===== config.mk =====
export PLATFORM = ihp-sg13g2
export DESIGN_NAME = pipe_perf_monitor
export DESIGN_NICKNAME = d
export VERILOG_FILES = /design/src/rtl/cpu_perf_pkg.sv /design/src/rtl/perf_sat_counter.sv /design/src/rtl/pipe_perf_monitor.sv
export SDC_FILE = /design/constraint.sdc
export NUM_CORES = 1
export LEC_CHECK = 0
export ABC_AREA = 1
export BUFFER_PORTS_ARGS = -buffer_cell sg13g2_buf_2
export CORE_ASPECT_RATIO = 1.25
export CORE_MARGIN = 20
export CORE_UTILIZATION = 50
export DETAILED_ROUTE_END_ITERATION = 8
export PLACE_DENSITY = 0.73
export SLEW_MARGIN = 40
export SYNTH_ARGS = -nofsm -noshare
export SYNTH_HDL_FRONTEND = slang
export SYNTH_SLANG_ARGS = --single-unit
export TNS_END_PERCENT = 5

===== constraint.sdc =====
create_clock -name clk_i -period 3.4 [get_ports clk_i]
set_input_delay 1.02 -clock clk_i [delete_from_list [all_inputs] [get_ports clk_i]]
set_output_delay 1.02 -clock clk_i [all_outputs]
set_load 0.005 [all_outputs]

===== src/rtl/cpu_perf_pkg.sv =====
// Shared definitions for the pipeline performance monitor: FSM states and
// read-port address map.
package cpu_perf_pkg;

  typedef enum logic [1:0] {
    PERF_IDLE = 2'd0,
    PERF_RUN  = 2'd1,
    PERF_DONE = 2'd2
  } perf_state_e;

  localparam logic [2:0] PERF_ADDR_CYCLE  = 3'd0;
  localparam logic [2:0] PERF_ADDR_STALL  = 3'd1;
  localparam logic [2:0] PERF_ADDR_FLUSH  = 3'd2;
  localparam logic [2:0] PERF_ADDR_RETIRE = 3'd3;
  localparam logic [2:0] PERF_ADDR_TRACE  = 3'd4;

  localparam int PERF_NUM_CNT = 4;

endpackage


===== src/rtl/perf_sat_counter.sv =====
// Saturating event counter: clears on clr_i, otherwise counts inc_i while en_i,
// sticking at all-ones. cnt_d_o exposes the value the next edge will load.
module perf_sat_counter #(
  parameter int CNT_W = 32
) (
  input  logic             clk_i,
  input  logic             rst_n_i,
  input  logic             en_i,
  input  logic             inc_i,
  input  logic             clr_i,
  output logic [CNT_W-1:0] cnt_o,
  output logic [CNT_W-1:0] cnt_d_o
);

  logic [CNT_W-1:0] cnt_q, cnt_d;

  always_comb begin
    cnt_d = cnt_q;
    if (clr_i) begin
      cnt_d = '0;
    end else if (en_i && inc_i && (cnt_q != '1)) begin
      cnt_d = cnt_q + CNT_W'(1);
    end
  end

  always_ff @(posedge clk_i or negedge rst_n_i) begin
    if (!rst_n_i) begin
      cnt_q <= '0;
    end else begin
      cnt_q <= cnt_d;
    end
  end

  assign cnt_o   = cnt_q;
  assign cnt_d_o = cnt_d;

endmodule


===== src/rtl/pipe_perf_monitor.sv =====
// Pipeline performance monitor: cycle/stall/flush/retire counters with an
// atomic shadow snapshot and a registered read port. Optional flush-PC trace
// ring enabled by PERF_FLUSH_TRACE_EN (TRACE_DEPTH must be a power of 2, >= 2).
module pipe_perf_monitor
  import cpu_perf_pkg::*;
#(
  parameter int CNT_W       = 32,
  parameter int MAX_CYCLES  = 100,
  parameter int TRACE_DEPTH = 4
) (
  input  logic             clk_i,
  input  logic             rst_n_i,
  input  logic             start_i,
  input  logic             stall_i,
  input  logic             flush_i,
  input  logic             retire_i,
  input  logic [31:0]      pc_i,
  input  logic             snap_i,
  input  logic             clr_i,
  input  logic             rd_req_i,
  input  logic [2:0]       rd_addr_i,
  output logic             rd_valid_o,
  output logic [CNT_W-1:0] rd_data_o,
  output logic             running_o,
  output logic             done_o
);

  localparam logic [CNT_W:0] MAX_EXT = (CNT_W+1)'(MAX_CYCLES);

  perf_state_e      state_q, state_d;
  logic             run;
  logic             hit;
  logic             done_entry;
  logic [PERF_NUM_CNT-1:0] inc;
  logic [CNT_W-1:0] live_q   [PERF_NUM_CNT];
  logic [CNT_W-1:0] live_d   [PERF_NUM_CNT];
  logic [CNT_W-1:0] shadow_q [PERF_NUM_CNT];
  logic [CNT_W-1:0] shadow_d [PERF_NUM_CNT];
  logic             rd_valid_q, rd_valid_d;
  logic [CNT_W-1:0] rd_data_q, rd_data_d;
  logic [CNT_W-1:0] rd_word;
  logic [CNT_W-1:0] trace_word;

  assign run = (state_q == PERF_RUN);

  // Index order matches the read address map; a branch stall counts as a flush only.
  assign inc = {retire_i, flush_i, stall_i & ~flush_i, 1'b1};

  generate
    for (genvar gi = 0; gi < PERF_NUM_CNT; gi++) begin : g_cnt
      perf_sat_counter #(.CNT_W(CNT_W)) u_cnt (
        .clk_i   (clk_i),
        .rst_n_i (rst_n_i),
        .en_i    (run),
        .inc_i   (inc[gi]),
        .clr_i   (clr_i),
        .cnt_o   (live_q[gi]),
        .cnt_d_o (live_d[gi])
      );
    end
  endgenerate

  assign hit = (MAX_CYCLES != 0) && run && (live_q[0] != '1) &&
               (({1'b0, live_q[0]} + (CNT_W+1)'(1)) == MAX_EXT);
  assign done_entry = hit && !clr_i;

  always_comb begin
    state_d = state_q;
    if (clr_i) begin
      state_d = PERF_IDLE;
    end else begin
      case (state_q)
        PERF_IDLE: if (start_i) state_d = PERF_RUN;
        PERF_RUN: begin
          if (hit)           state_d = PERF_DONE;
          else if (!start_i) state_d = PERF_IDLE;
        end
        PERF_DONE: state_d = PERF_DONE;
        default:   state_d = PERF_IDLE;
      endcase
    end
  end

  // DONE entry captures the post-update totals; a plain snap captures pre-edge values.
  always_comb begin
    for (int i = 0; i < PERF_NUM_CNT; i++) begin
      shadow_d[i] = shadow_q[i];
      if (done_entry) begin
        shadow_d[i] = live_d[i];
      end else if (snap_i) begin
        shadow_d[i] = live_q[i];
      end
    end
  end

  always_comb begin
    case (rd_addr_i)
      PERF_ADDR_CYCLE:  rd_word = shadow_q[0];
      PERF_ADDR_STALL:  rd_word = shadow_q[1];
      PERF_ADDR_FLUSH:  rd_word = shadow_q[2];
      PERF_ADDR_RETIRE: rd_word = shadow_q[3];
      default:          rd_word = trace_word;
    endcase
    rd_valid_d = rd_req_i;
    rd_data_d  = rd_req_i ? rd_word : rd_data_q;
  end

  always_ff @(posedge clk_i or negedge rst_n_i) begin
    if (!rst_n_i) begin
      state_q    <= PERF_IDLE;
      rd_valid_q <= 1'b0;
      rd_data_q  <= '0;
      for (int i = 0; i < PERF_NUM_CNT; i++) begin
        shadow_q[i] <= '0;
      end
    end else begin
      state_q    <= state_d;
      rd_valid_q <= rd_valid_d;
      rd_data_q  <= rd_data_d;
      for (int i = 0; i < PERF_NUM_CNT; i++) begin
        shadow_q[i] <= shadow_d[i];
      end
    end
  end

`ifdef PERF_FLUSH_TRACE_EN
  localparam int PTR_W = $clog2(TRACE_DEPTH);

  logic [31:0]      ring_q  [TRACE_DEPTH];
  logic [31:0]      ring_d  [TRACE_DEPTH];
  logic [31:0]      sring_q [TRACE_DEPTH];
  logic [31:0]      sring_d [TRACE_DEPTH];
  logic [PTR_W-1:0] ptr_q, ptr_d;
  logic [PTR_W-1:0] sptr_q, sptr_d;
  logic [2:0]       trace_k;
  logic [PTR_W-1:0] rd_idx;

  always_comb begin
    ring_d = ring_q;
    ptr_d  = ptr_q;
    if (clr_i) begin
      for (int i = 0; i < TRACE_DEPTH; i++) begin
        ring_d[i] = '0;
      end
      ptr_d = '0;
    end else if (run && flush_i) begin
      ring_d[ptr_q] = pc_i;
      ptr_d         = ptr_q + PTR_W'(1);
    end
  end

  always_comb begin
    sring_d = sring_q;
    sptr_d  = sptr_q;
    if (done_entry) begin
      sring_d = ring_d;
      sptr_d  = ptr_d;
    end else if (snap_i) begin
      sring_d = ring_q;
      sptr_d  = ptr_q;
    end
  end

  // Entry k back from the newest sits just behind the snapshotted write pointer.
  always_comb begin
    trace_k    = rd_addr_i - PERF_ADDR_TRACE;
    rd_idx     = sptr_q - PTR_W'(1) - PTR_W'(trace_k[1:0]);
    trace_word = '0;
    if (int'(trace_k[1:0]) < TRACE_DEPTH) begin
      trace_word = CNT_W'(sring_q[rd_idx]);
    end
  end

  always_ff @(posedge clk_i or negedge rst_n_i) begin
    if (!rst_n_i) begin
      ptr_q  <= '0;
      sptr_q <= '0;
      for (int i = 0; i < TRACE_DEPTH; i++) begin
        ring_q[i]  <= '0;
        sring_q[i] <= '0;
      end
    end else begin
      ptr_q   <= ptr_d;
      sptr_q  <= sptr_d;
      ring_q  <= ring_d;
      sring_q <= sring_d;
    end
  end
`else
  logic unused_trace;

  assign trace_word   = '0;
  assign unused_trace = ^{pc_i, (TRACE_DEPTH > 0)};
`endif

  assign rd_valid_o = rd_valid_q;
  assign rd_data_o  = rd_data_q;
  assign running_o  = (state_q == PERF_RUN);
  assign done_o     = (state_q == PERF_DONE);

endmodule


# Yosys cells after proc, flatten, opt, wreduce, memory -nomap -nowiden
# Cells that the tools add are included.
# classes
addsub	5
eq_ne	12
muxes	22
bitwise_logic	2
n_reduce_logical	14
# op_table
cell	n
$mux 32	16
$add 32x1->32 const B	4
$ne 32x32->1 const B	4
$pmux 32 s4	1
$add 32x1->33 const B	1
$eq 33x7->1 const B	1
$logic_and 1x1->1	9
$mux 2	4
$eq 3x2->1 const B	2
$pmux 2 s3	1
$ne 4x4->1 const B	1
$eq 3x1->1 const B	1
$logic_not 3->1	1
$ne 3x3->1 const B	1
$eq 2x1->1 const B	1
$eq 2x2->1 const B	1
$logic_not 2->1	1
$reduce_and 2->1	1
$reduce_bool 2->1	1
$and 1x1->1	1
$logic_not 1->1	1
$not 1->1	1
# word_totals
regBits	291
output_inout_bits	35

# Logic depth before layout (Yosys ltp)
# Gate-level depths: netlist of run 1.
# depth
depth_word	7
ltp_mapped	24
depth_no_buf	21

# By module
# Synthesis of run 1 repeated with hierarchy kept, for this count alone.
# hier_totals
hier_cells	2006
area_unflattened_um2	29671.4
# by_module_without_submodules
mod	n_inst	cells_each	area_each_um2
pipe_perf_monitor	1	1190	17710.9
perf_sat_counter	4	204	2990.1

# Worst setup path after synthesis of run 1
# OpenSTA, ideal clock, no wires.
# synth_timing
path_kind	in2reg
from	input port clr_i
to	register shadow_q[58] (netlist name)
setup_ns	0.126
arrival_ns	2.701
required_time_ns	3.274
path_slack_ns	0.573
path_stages	23
n_path_buf	5
cell_sequence	buf_1 > inv_1 > nand2_1 > nor3_1 > nand3_1 > nor2_1 > nand2_1 > nor2_1 > nand2_1 > nor2_1 > nand2_1 > nor3_1 > nand3_1 > nor2b_1 > nand3_1 > nor2_2 > buf_4 > nand2_2 > buf_8 > buf_16 > buf_8 > nand3_1 > nand3_1
# synth_between
elab_chain_cells	3
elab_cells_between_ends	5
classes_between	mux: 2; reduce/logical: 3
# synth_lines
element	line	rtl
start, declared	pipe_perf_monitor.sv:19	input logic clr_i,
$logic_not 1->1	pipe_perf_monitor.sv:65	assign done_entry = hit && !clr_i;
$logic_and 1x1->1	pipe_perf_monitor.sv:65	
$mux 32 / $reduce_bool 2->1 (equally long branches)	--	
end signal, assigned by index	pipe_perf_monitor.sv:121	shadow_q[i] <= shadow_d[i];
end, declared	pipe_perf_monitor.sv:37	logic [CNT_W-1:0] shadow_q [PERF_NUM_CNT];
# Several ways; a longest one is shown, not always the timed one.
# A chain may end at the register's enable or synchronous reset.

# Worst setup path after layout of run 1
# layout_timing
from	register g_cnt[0].u_cnt.cnt_q[3]
to	register shadow_q[24] (netlist name)
# layout_between
elab_chain_cells	5
elab_cells_between_ends	8
classes_between	add/sub: 1; eq/ne: 2; mux: 1; reduce/logical: 4
# layout_lines
element	line	rtl
start, declared	perf_sat_counter.sv:15	logic [CNT_W-1:0] cnt_q, cnt_d;
start signal, assigned	perf_sat_counter.sv:30	cnt_q <= cnt_d;
$add 32x1->33 / $ne 32x32->1 (equally long branches)	pipe_perf_monitor.sv:64, pipe_perf_monitor.sv:63	
$eq 33x7->1 / $logic_and 1x1->1 (equally long branches)	pipe_perf_monitor.sv:64, pipe_perf_monitor.sv:63	
$logic_and 1x1->1 *	pipe_perf_monitor.sv:63	assign hit = (MAX_CYCLES != 0) && run && (live_q[0] != '1) &&
$logic_and 1x1->1 *	pipe_perf_monitor.sv:65	
$mux 32 / $reduce_bool 2->1 (equally long branches)	--	
# Every way passes the cells marked *; elsewhere a longest branch is shown, timed or not.

==> qor.yml, run 1 <==
timing:
  rsz0062_at_grt: "false"
  fin_tns_setup_ps: 0
  finalClockSkew_ps: 10.4
  drv_fanout: 0
  period_needed_ps: 3090
  fin_crit_sh_pct: 91.0
  report.final.slew_viol_count: 0
  hold_viol_final: 0
  worst_pin_slew_ps: 463
  finalWorstSetupSlack_ps: 307
  fmax_mhz: 323
  setup_viol: 0
  max_slew_margin_pct: 81.5
finish:
  drive_gt1_share_pct: 7.40
  seqCellArea_um2: 14300
  layout.cells.non_filler: 2121
  n_fill_cell: 2996
  num_antenna_cells: 0
  final_cell_mix: "448 x nand2_1, 291 x dfrbpq_1, 228 x nand3_1, 186 x buf_1, 183 x nor2_1"
  final_common_cell: "nand2_1"
  areaGrowthSynthToFinish_pct: 10.8
  multi_input_area_um2: 11700
  nets: 2163
power_and_ir_drop:
  p_per_area_nw_per_um2: 257
  p_total_mw: 8.05
  irDropWorstVdd_mv: 7.89
  power_leakage_nw: 1670
grt:
  antenna_found_initial: 0
  grt_pass1_wl_mm: 93.5
  grt_max_degree: 9
  grt_use_total_pct: 10.3
  overflow: 0
  grt_pass1_vias: 13476
drt:
  routedWlPerCell_um: 28.5
  routed_wl_mm: 60.4
  viasPerCell: 6.67
  wl_metal4_mm: 4.66
  drc_errors: 0
  wl_metal3_mm: 23.8
  firstDrtPassIters: 5
  drt-initial-drc-count: 1122
  routed.top_layer: "Metal5"
  dr_total_vias: 14151
  drt-metal2-wl_mm: 31.9
  ant_nets: 0
clock_network:
  clk_pin_slew_worst_paths_ps: 30
  cts_max_path_buffers: 3
  numCtsBuffers: 46
  cts_hold_buf: 0
  htreeDepth: 3
  clkLatencyLatePin_ps: 310
  cts_tree: "built"
  cts.sinks: 291
  root_buffer: "buf_8"
setup_path:
  required_ps: 3590
  critPathMaxFanout: 8
  arrival_ps: 3280
  worstSetupEndpointType: "flip-flop"
  critical_path_class: "reg2reg"
  crit_path_start_kind: "flip-flop"
run:
  max-cap-violations: 0
die:
  dieArea_um2: 77200
  die_y_um: 306
  tap_cells: 0
  num_rows: 69
  pin_count: 79
  start_util_pct: 51.0
  coreArea_um2: 55300
  die_w_um: 253
synthesis:
  syn_area_um2: 28200
  synth_cell_types: 32
  synthFlopType: "dfrbpq_1"
  ys_ff_latch: 291
  synth_seq_area_share_pct: 50.5
  syn-instance-count: 1915
  synth_nets: 1959
  ys_warn_count: 1
  syn_area_per_cell_um2: 14.7
placed_design:
  placedCellCount: 2069
  portBuffers: 46
  dpl.hpwl_mm: 48.2
  gp_congestion: 0.500
  dpl_worst_slack_ps: 93.1
run_status:
  status: "finished clean"
hold_path:
  hold_class: "reg2reg"
[cell type report]
class,instances,area share (%)
multi-input combinational,1348,37.4
inverter,162,2.85
timing repair buffer,270,7.58
clock buffer,50,6.62
sequential,291,45.6
[through the flow]
step                      utilization, %  cell area (µm²)  hold WS (ps)
final                               56.5            31300           284
after global routing                56.5            31300           300
after CTS                           56.5            31300           285
after detailed placement            52.8            29200           277
after global placement              52.8            29200           267
after floorplan                        -            28200           253
[Yosys cell counts (all sizes together), types with 34 or more instances]
library cell  number  area (µm²)
buf              114        1390
nand2            457        3350
nand3            228        2070
inv              162         893
a22oi             36         391
nor3              91         869
a21oi            116        1050
and2              37         336
xnor2             34         494
dfrbpq           291       14300
nor2             186        1360
o21ai             44         399
[registers in the layout, indices dropped and copies added (netlist names)]
name,flops
g_cnt.u_cnt.cnt_o,128
rd_data_o,32
rd_valid_o,1
shadow_q,128
state_q,2
[kinds of logic (layout without fill, tap and decap cells)]
family	after synthesis	after routing	synth area share (%)
AOI/OAI and AO/OA	231	231	8.29
buffers and inverters	276	482	8.09
xor gates and xnor gates	37	37	1.90
DFF	291	291	50.5
and+or+nand+nor	1080	1080	31.2
[worst paths after layout]
kind / slack [ps] / end / start / depth (start not counted)
worst max-delay path: 310 / shadow_q[24] / g_cnt[0].u_cnt.cnt_o[3] / 18
worst min-delay path: 280 / state_q[0] / state_q[1] / 1
worst max register to register: 310 / shadow_q[24] / g_cnt[0].u_cnt.cnt_o[3] / 18
worst min register to register: 280 / state_q[0] / state_q[1] / 1
max in group asynchronous: 1630 / g_cnt[2].u_cnt.cnt_o[15] / rst_n_i / 5
min in group asynchronous: 1130 / g_cnt[2].u_cnt.cnt_o[5] / rst_n_i / 2
[power by group]
group / switching, mW / internal (mW)
Sequential: 0.0421 / 4.73
Combinational: 0.219 / 0.105
Clock: 1.01 / 1.94
[metal layers]
metal / GRT usage, % / vias up
Metal5: 0 / -
Metal1: - / 6982
Metal3: 14.0 / 589
Metal4: 0.960 / 8
Metal2: 27.8 / 6572
[what timing repair did]
action | in CTS | in global routing
gates resized for setup | 0 | 2
setup endpoints to repair | 0 | 31
setup buffers | 0 | 2
[worst max-delay path, stage by stage, from the launching register on]
cell and delay (ps):
dfrbpq_1 230, nand2_1 100, nor2b_2 80, nand4_1 250, nor3_2 180, nand4_1 210, nor3_2 170, nand4_1 260
nor3_2 210, inv_1 80, a21oi_1 120, nand2_1 90, nor2_2 220, nand2_2 190, buf_4 150, buf_1 130
buf_1 160, nand3_1 60, nand2_1 70
(Power assumes the default switching activity.)
==> run 2, diff against run 1 <==
- PLACE_DENSITY: 0.73 -> 0.76
- clock period: 3.4 -> 2.57 ns (I/O delays scaled with it)
==> run 2 against run 1 <==
Compared with the run above:
- the run now ends with setup timing unresolved
- routed wire length grew 7.9%
- sequential share of layout area shrank 3.1 points
- die area is the same
- worst setup slack lost 420 ps
- clock skew is essentially flat
- clock power grew 33%
- register-to-register slack lost 420 ps
- sequential cell count is the same
- non-clock buffer count grew 145
- critical endpoint is now shadow_q[73]
- largest cell class unchanged
- largest power group unchanged
==> qor.yml, run 2 (synthesized netlist as in run 1, its figures left out) <==
clock_network:
  clkLatencyLatePin_ps: 310  # about the same
  cts.sinks: 291  # unchanged
  cts_max_path_buffers: 3  # unchanged
  htreeDepth: 3  # unchanged
  numCtsBuffers: 46  # unchanged
  root_buffer: "buf_8"  # unchanged
  clk_pin_slew_worst_paths_ps: 30  # about the same
  cts_tree: "built"  # unchanged
die:
  pin_count: 79  # unchanged
  tap_cells: 0  # unchanged
  start_util_pct: 51.0  # unchanged
  num_rows: 69  # unchanged
  dieArea_um2: 77200  # unchanged
  die_y_um: 306  # unchanged
  die_w_um: 253  # unchanged
  coreArea_um2: 55300  # unchanged
drt:
  routed.top_layer: "Metal5"  # unchanged
  routedWlPerCell_um: 28.7  # was 28.5 µm
  dr_total_vias: 15064  # was 14151
  drt-initial-drc-count: 1182  # was 1122
  wl_metal3_mm: 24.3  # was 23.8 mm
  ant_nets: 0  # unchanged
  viasPerCell: 6.65  # was 6.67
  routed_wl_mm: 65.1  # was 60.4 mm
  drc_errors: 0  # unchanged
  firstDrtPassIters: 5  # unchanged
  wl_metal4_mm: 5.79  # was 4.66 mm
  drt-metal2-wl_mm: 35.0  # was 31.9 mm
setup_path:
  worstSetupEndpointType: "flip-flop"  # unchanged
  reg2regPathDepth: 22  # was 18
  critical_path_class: "reg2reg"  # unchanged
  arrival_ps: 2870  # was 3280 ps
  critPathMaxFanout: 7  # was 8
  r2r_start: "g_cnt[0].u_cnt.cnt_o[7]"  # was g_cnt[0].u_cnt.cnt_o[3]
  critPathCapture: "shadow_q[73]"  # was shadow_q[24]
  worstReg2RegEnd: "shadow_q[73]"  # was shadow_q[24]
  required_ps: 2760  # was 3590 ps
  crit_path_start_kind: "flip-flop"  # unchanged
  r2r_slack_ps: -110  # was 310 ps
  crit_start: "g_cnt[0].u_cnt.cnt_o[7]"  # was g_cnt[0].u_cnt.cnt_o[3]
timing:
  fin_crit_sh_pct: 104  # was 91.0%
  fin_tns_setup_ps: -4520  # was 0 ps
  fmax_mhz: 372  # was 323 MHz
  setup_viol: 110  # was 0
  hold_viol_final: 0  # unchanged
  rsz0062_at_grt: "true"  # was false
  report.final.slew_viol_count: 0  # unchanged
  worst_pin_slew_ps: 573  # was 463 ps
  hold_ws_ps: 280  # was 284 ps
  finalClockSkew_ps: 10.2  # was 10.4 ps
  drv_fanout: 0  # unchanged
  max_slew_margin_pct: 77.2  # was 81.5%
  finalWorstSetupSlack_ps: -115  # was 307 ps
  period_needed_ps: 2680  # was 3090 ps
power_and_ir_drop:
  internal-power_mw: 9.02  # was 6.77 mW
  irDropWorstVdd_mv: 12.2  # was 7.89 mV
  p_sw_mw: 1.74  # was 1.27 mW
  sequentialPowerShare_pct: 58.6  # was 59.3%
  netSwitchingFraction_pct: 16.2  # was 15.8%
  p_per_area_nw_per_um2: 320  # was 257 nW/µm²
  p_total_mw: 10.8  # was 8.05 mW
  power_leakage_nw: 1590  # was 1670 nW
  p_comb_share_pct: 4.9  # was 4.0%
  pwr-share-clk_pct: 36.5  # was 36.7%
finish:
  final_cell_mix: "398 x nand2_1, 288 x dfrbpq_1, 253 x buf_1, 228 x nand3_1, 165 x nor2_1"  # was 448 x nand2_1, 291 x dfrbpq_1, 228 x nand3_1, 186 x buf_1, 183 x nor2_1
  areaGrowthSynthToFinish_pct: 19.1  # was 10.8%
  drive_gt1_share_pct: 14.3  # was 7.40%
  n_fill_cell: 2784  # was 2996
  seqCellArea_um2: 14300  # about the same
  num_antenna_cells: 0  # unchanged
  final_area_um2: 33600  # was 31300 µm²
  nets: 2308  # was 2163
  final_common_cell: "nand2_1"  # unchanged
  multi_input_area_um2: 12000  # was 11700 µm²
hold_path:
  hp-start: "state_q[1]"  # unchanged
  hold_class: "reg2reg"  # unchanged
placed_design:
  gp_congestion: 0.510  # was 0.500
  portBuffers: 46  # unchanged
  placed_cell_area_um2: 30300  # was 29200 µm²
  dpl.hpwl_mm: 50.2  # was 48.2 mm
grt:
  grt_use_total_pct: 10.9  # was 10.3%
  overflow: 0  # unchanged
  grt_pass1_wl_mm: 98.8  # was 93.5 mm
  grt_max_degree: 9  # unchanged
  antenna_found_initial: 0  # unchanged
  grt_pass1_vias: 14081  # was 13476
run_status:
  status: "complete, but fails checks"  # was finished clean
  violations: "setup timing"
run:
  max-cap-violations: 0  # unchanged
==> run 2: cell count changes in the layout (fill, tap and decap cells not counted), sizes merged <==
cell / change
buf: +145
==> run 2: power groups by stage <==
stage          logic [mW]  registers (mW)  clock network [mW]
3_5_place_dp        0.465            6.36                   0
4_1_cts             0.496            6.31                3.92
3_3_place_gp        0.452            6.35                   0
5_1_grt             0.576            6.32                4.08
2_1_floorplan       0.217            6.34                   0
6_report            0.528            6.31                3.93
==> run 2: critical path: stages (launching register included) <==
cell and delay [ps]:
dfrbpq_1 190, nand2_2 60, inv_2 40, nand4_1 140, buf_4 120, nor3_2 120, nand4_1 110, buf_2 110
nor3_2 90, buf_2 110, buf_1 80, nand3_1 110, xnor2_1 150, nor3_2 140, nand3_1 180, nor2_2 110
nand2_2 130, nand2_2 110, buf_1 120, buf_8 90, buf_1 70, nand2_1 130, nand2_1 50
==> run 2: worst min-delay path by stage <==
stage,end,slack (ps),cells past startpoint
2_1_floorplan,state_q[0],250,1
3_3_place_gp,state_q[0],260,1
3_5_place_dp,state_q[0],270,1
4_1_cts,state_q[0],280,1
5_1_grt,state_q[0],290,1
6_report,state_q[0],280,1
==> run 2: final cells by class <==
| type | count | area share [%] |
|---|---|---|
| clock buffer | 50 | 6.16 |
| inverter | 162 | 2.67 |
| multi-input combinational | 1348 | 35.8 |
| sequential | 291 | 42.4 |
| timing repair buffer | 415 | 12.9 |
==> run 2: repair_timing <==
action                     in CTS  in global routing
hold buffers                    0                  0
setup buffers                  12                 12
pin swaps                      22                 40
gates resized for setup        85                 98
setup endpoints to repair     129                147
==> run 2: per-layer routing <==
layer   GRT usage (%)  vias to the layer above
Metal3           14.3                      807
Metal5              0                        -
Metal4           1.02                        4
Metal2           30.1                     6983
Metal1              -                     7270
==> run 2: through the flow <==
stage | utilization [%] | instances | setup slack (ps)
2_1_floorplan | - | 1915 | 47.3
3_3_place_gp | 54.8 | 2194 | -400
3_5_place_dp | 54.8 | 2194 | -398
4_1_cts | 59.7 | 2255 | -105
5_1_grt | 60.7 | 2266 | -239
6_report | 60.7 | 2266 | -115
==> run 3, diff against run 2 <==
- CTS_CLUSTER_DIAMETER: unset -> 30
- PLACE_DENSITY: 0.76 -> 0.74
==> run 3 against run 2 <==
Compared with the run above:
- the run ends with fanout limit, setup timing unresolved
- routed wire length up 3.1%
- sequential power hardly changed
- sequential cell count unchanged
- count of clock-buffer cells in the layout rose by 63
- clock skew shrank 1.3 ps
- sequential share of layout area is 3.1 points lower
- critical path type unchanged
- critical endpoint is now g_cnt[0].u_cnt.cnt_o[15]
- largest cell class unchanged
==> qor.yml, run 3 (synthesized netlist as in run 1, its figures left out) <==
timing:
  finalWorstSetupSlack_ps: -117  # was -115 ps
  drv_fanout: 1  # was 0
  rsz0062_at_grt: "true"  # unchanged
  report.final.slew_viol_count: 0  # unchanged
  max_slew_margin_pct: 82.4  # was 77.2%
  fmax_mhz: 372  # about the same
  fin_crit_sh_pct: 105  # was 104%
  hold_viol_final: 0  # unchanged
  worst_pin_slew_ps: 442  # was 573 ps
  setup_viol: 11  # was 110
  fin_tns_setup_ps: -374  # was -4520 ps
  period_needed_ps: 2690  # was 2680 ps
  finalClockSkew_ps: 8.88  # was 10.2 ps
power_and_ir_drop:
  internal-power_mw: 12.5  # was 9.02 mW
  irDropWorstVdd_mv: 8.08  # was 12.2 mV
  pwr-share-clk_pct: 54.5  # was 36.5%
  power_leakage_nw: 1510  # was 1590 nW
  netSwitchingFraction_pct: 16.5  # was 16.2%
  p_comb_share_pct: 3.4  # was 4.9%
  p_sw_mw: 2.48  # was 1.74 mW
  p_per_area_nw_per_um2: 414  # was 320 nW/µm²
  sequentialPowerShare_pct: 42.2  # was 58.6%
setup_path:
  arrival_ps: 2960  # was 2870 ps
  crit_start: "g_cnt[0].u_cnt.cnt_o[4]"  # was g_cnt[0].u_cnt.cnt_o[7]
  crit_path_start_kind: "flip-flop"  # unchanged
  worstSetupEndpointType: "flip-flop"  # unchanged
  worstReg2RegEnd: "g_cnt[0].u_cnt.cnt_o[15]"  # was shadow_q[73]
  critPathCapture: "g_cnt[0].u_cnt.cnt_o[15]"  # was shadow_q[73]
  critical_path_class: "reg2reg"  # unchanged
  required_ps: 2840  # was 2760 ps
  r2r_start: "g_cnt[0].u_cnt.cnt_o[4]"  # was g_cnt[0].u_cnt.cnt_o[7]
  reg2regPathDepth: 28  # was 22
  critPathMaxFanout: 6  # was 7
  cpMostUsedCell: "buf_1"
  r2r_slack_ps: -120  # was -110 ps
  slowest_stage: "dfrbpq_2"  # was dfrbpq_1
  critPathMaxStageDelay_ps: 190  # about the same
drt:
  ant_nets: 0  # unchanged
  viasPerCell: 6.61  # was 6.65
  firstDrtPassIters: 5  # unchanged
  drt-initial-drc-count: 1218  # was 1182
  routedWlPerCell_um: 28.7  # about the same
  routed_wl_mm: 67.2  # was 65.1 mm
  drc_errors: 0  # unchanged
  dr_total_vias: 15460  # was 15064
grt:
  grt_pass1_vias: 14607  # was 14081
  grt_pass1_wl_mm: 102  # was 98.8 mm
  grt_max_degree: 17  # was 9
  overflow: 0  # unchanged
  antenna_found_initial: 0  # unchanged
  grt_use_total_pct: 11.2  # was 10.9%
hold_path:
  hold_class: "reg2reg"  # unchanged
run:
  max-cap-violations: 0  # unchanged
placed_design:
  placedCellCount: 2157  # was 2194
  placed_cell_area_um2: 30100  # was 30300 µm²
  portBuffers: 46  # unchanged
  gp_congestion: 0.512  # was 0.510
  dpl.hpwl_mm: 49.7  # was 50.2 mm
finish:
  seqCellArea_um2: 14300  # about the same
  nets: 2325  # was 2308
  drive_gt1_share_pct: 16.6  # was 14.3%
  areaGrowthSynthToFinish_pct: 28.3  # was 19.1%
  final_common_cell: "nand2_1"  # unchanged
  layout.cells.non_filler: 2338  # was 2266
  multi_input_area_um2: 12000  # about the same
  num_antenna_cells: 0  # unchanged
  final_util_pct: 65.4  # was 60.7%
  final_cell_mix: "390 x nand2_1, 290 x dfrbpq_1, 232 x buf_1, 228 x nand3_1, 178 x nor2_1"  # was 398 x nand2_1, 288 x dfrbpq_1, 253 x buf_1, 228 x nand3_1, 165 x nor2_1
  n_fill_cell: 2563  # was 2784
  final_area_um2: 36200  # was 33600 µm²
run_status:
  violations: "fanout limit, setup timing"  # was setup timing
  status: "complete, but fails checks"  # unchanged
die:
  pin_count: 79  # unchanged
  die_y_um: 306  # unchanged
  num_rows: 69  # unchanged
  coreArea_um2: 55300  # unchanged
  die_w_um: 253  # unchanged
  start_util_pct: 51.0  # unchanged
  dieArea_um2: 77200  # unchanged
  tap_cells: 0  # unchanged
clock_network:
  cts_max_path_buffers: 3  # unchanged
  clkLatencyLatePin_ps: 400  # was 310 ps
  cts.sinks: 291  # unchanged
  root_buffer: "buf_8"  # unchanged
  cts_tree: "built"  # unchanged
  numCtsBuffers: 87  # was 46
  htreeDepth: 4  # was 3
  clk_pin_slew_worst_paths_ps: 20  # was 30 ps
-- run 3: critical path, delay by kind of cell (launching register included) --
kind            cells  cell delay [ps]
compound gates      2              130
xor+xnor            1              170
buf+inv            20             1470
flops               1              190
simple gates        5              610
-- run 3: metrics by stage --
step	total power [mW]	hold WS (ps)	setup WS (ps)
floorplan	6.56	253	47.3
global route	15.3	295	-300
CTS	15.0	276	-19.2
detailed placement	6.82	269	-443
finish	15.0	277	-117
global placement	6.80	266	-474
-- run 3: routing by layer --
layer   global-route usage (%)  up-vias  wire length, µm
Metal5                       0        -               96
Metal4                   0.774       15             6100
Metal3                    14.9      834            25300
Metal2                    31.2     7214            35700
Metal1                       -     7397                -
-- run 3: layout make-up --
class                      instances  area share [%]
clock buffer                     113            13.4
clock inverter                    33           0.656
inverter                         162            2.48
multi-input combinational       1348            33.1
sequential                       291            39.4
timing repair buffer             391            11.1
-- run 3: timing repair --
action / CTS / global route
hold buffers: 0 / 0
resized for setup: 52 / 97
setup endpoints to repair: 130 / 140
setup buffers: 14 / 22
pin swaps: 19 / 28
-- run 3: power by group through the flow --
stage	Combinational (mW)	Sequential (mW)	Clock (mW)
finish	0.503	6.32	8.16
CTS	0.477	6.32	8.17
global placement	0.446	6.36	0
detailed placement	0.457	6.36	0
global route	0.551	6.33	8.37
floorplan	0.217	6.34	0
-- run 3: worst min-delay path by stage --
stage               startpoint    endpoint  cells after the start
detailed placement  state_q[1]  state_q[0]                      1
global placement    state_q[1]  state_q[0]                      1
finish              state_q[1]  state_q[0]                      1
floorplan           state_q[1]  state_q[0]                      1
CTS                 state_q[1]  state_q[0]                      1
global route        state_q[1]  state_q[0]                      1
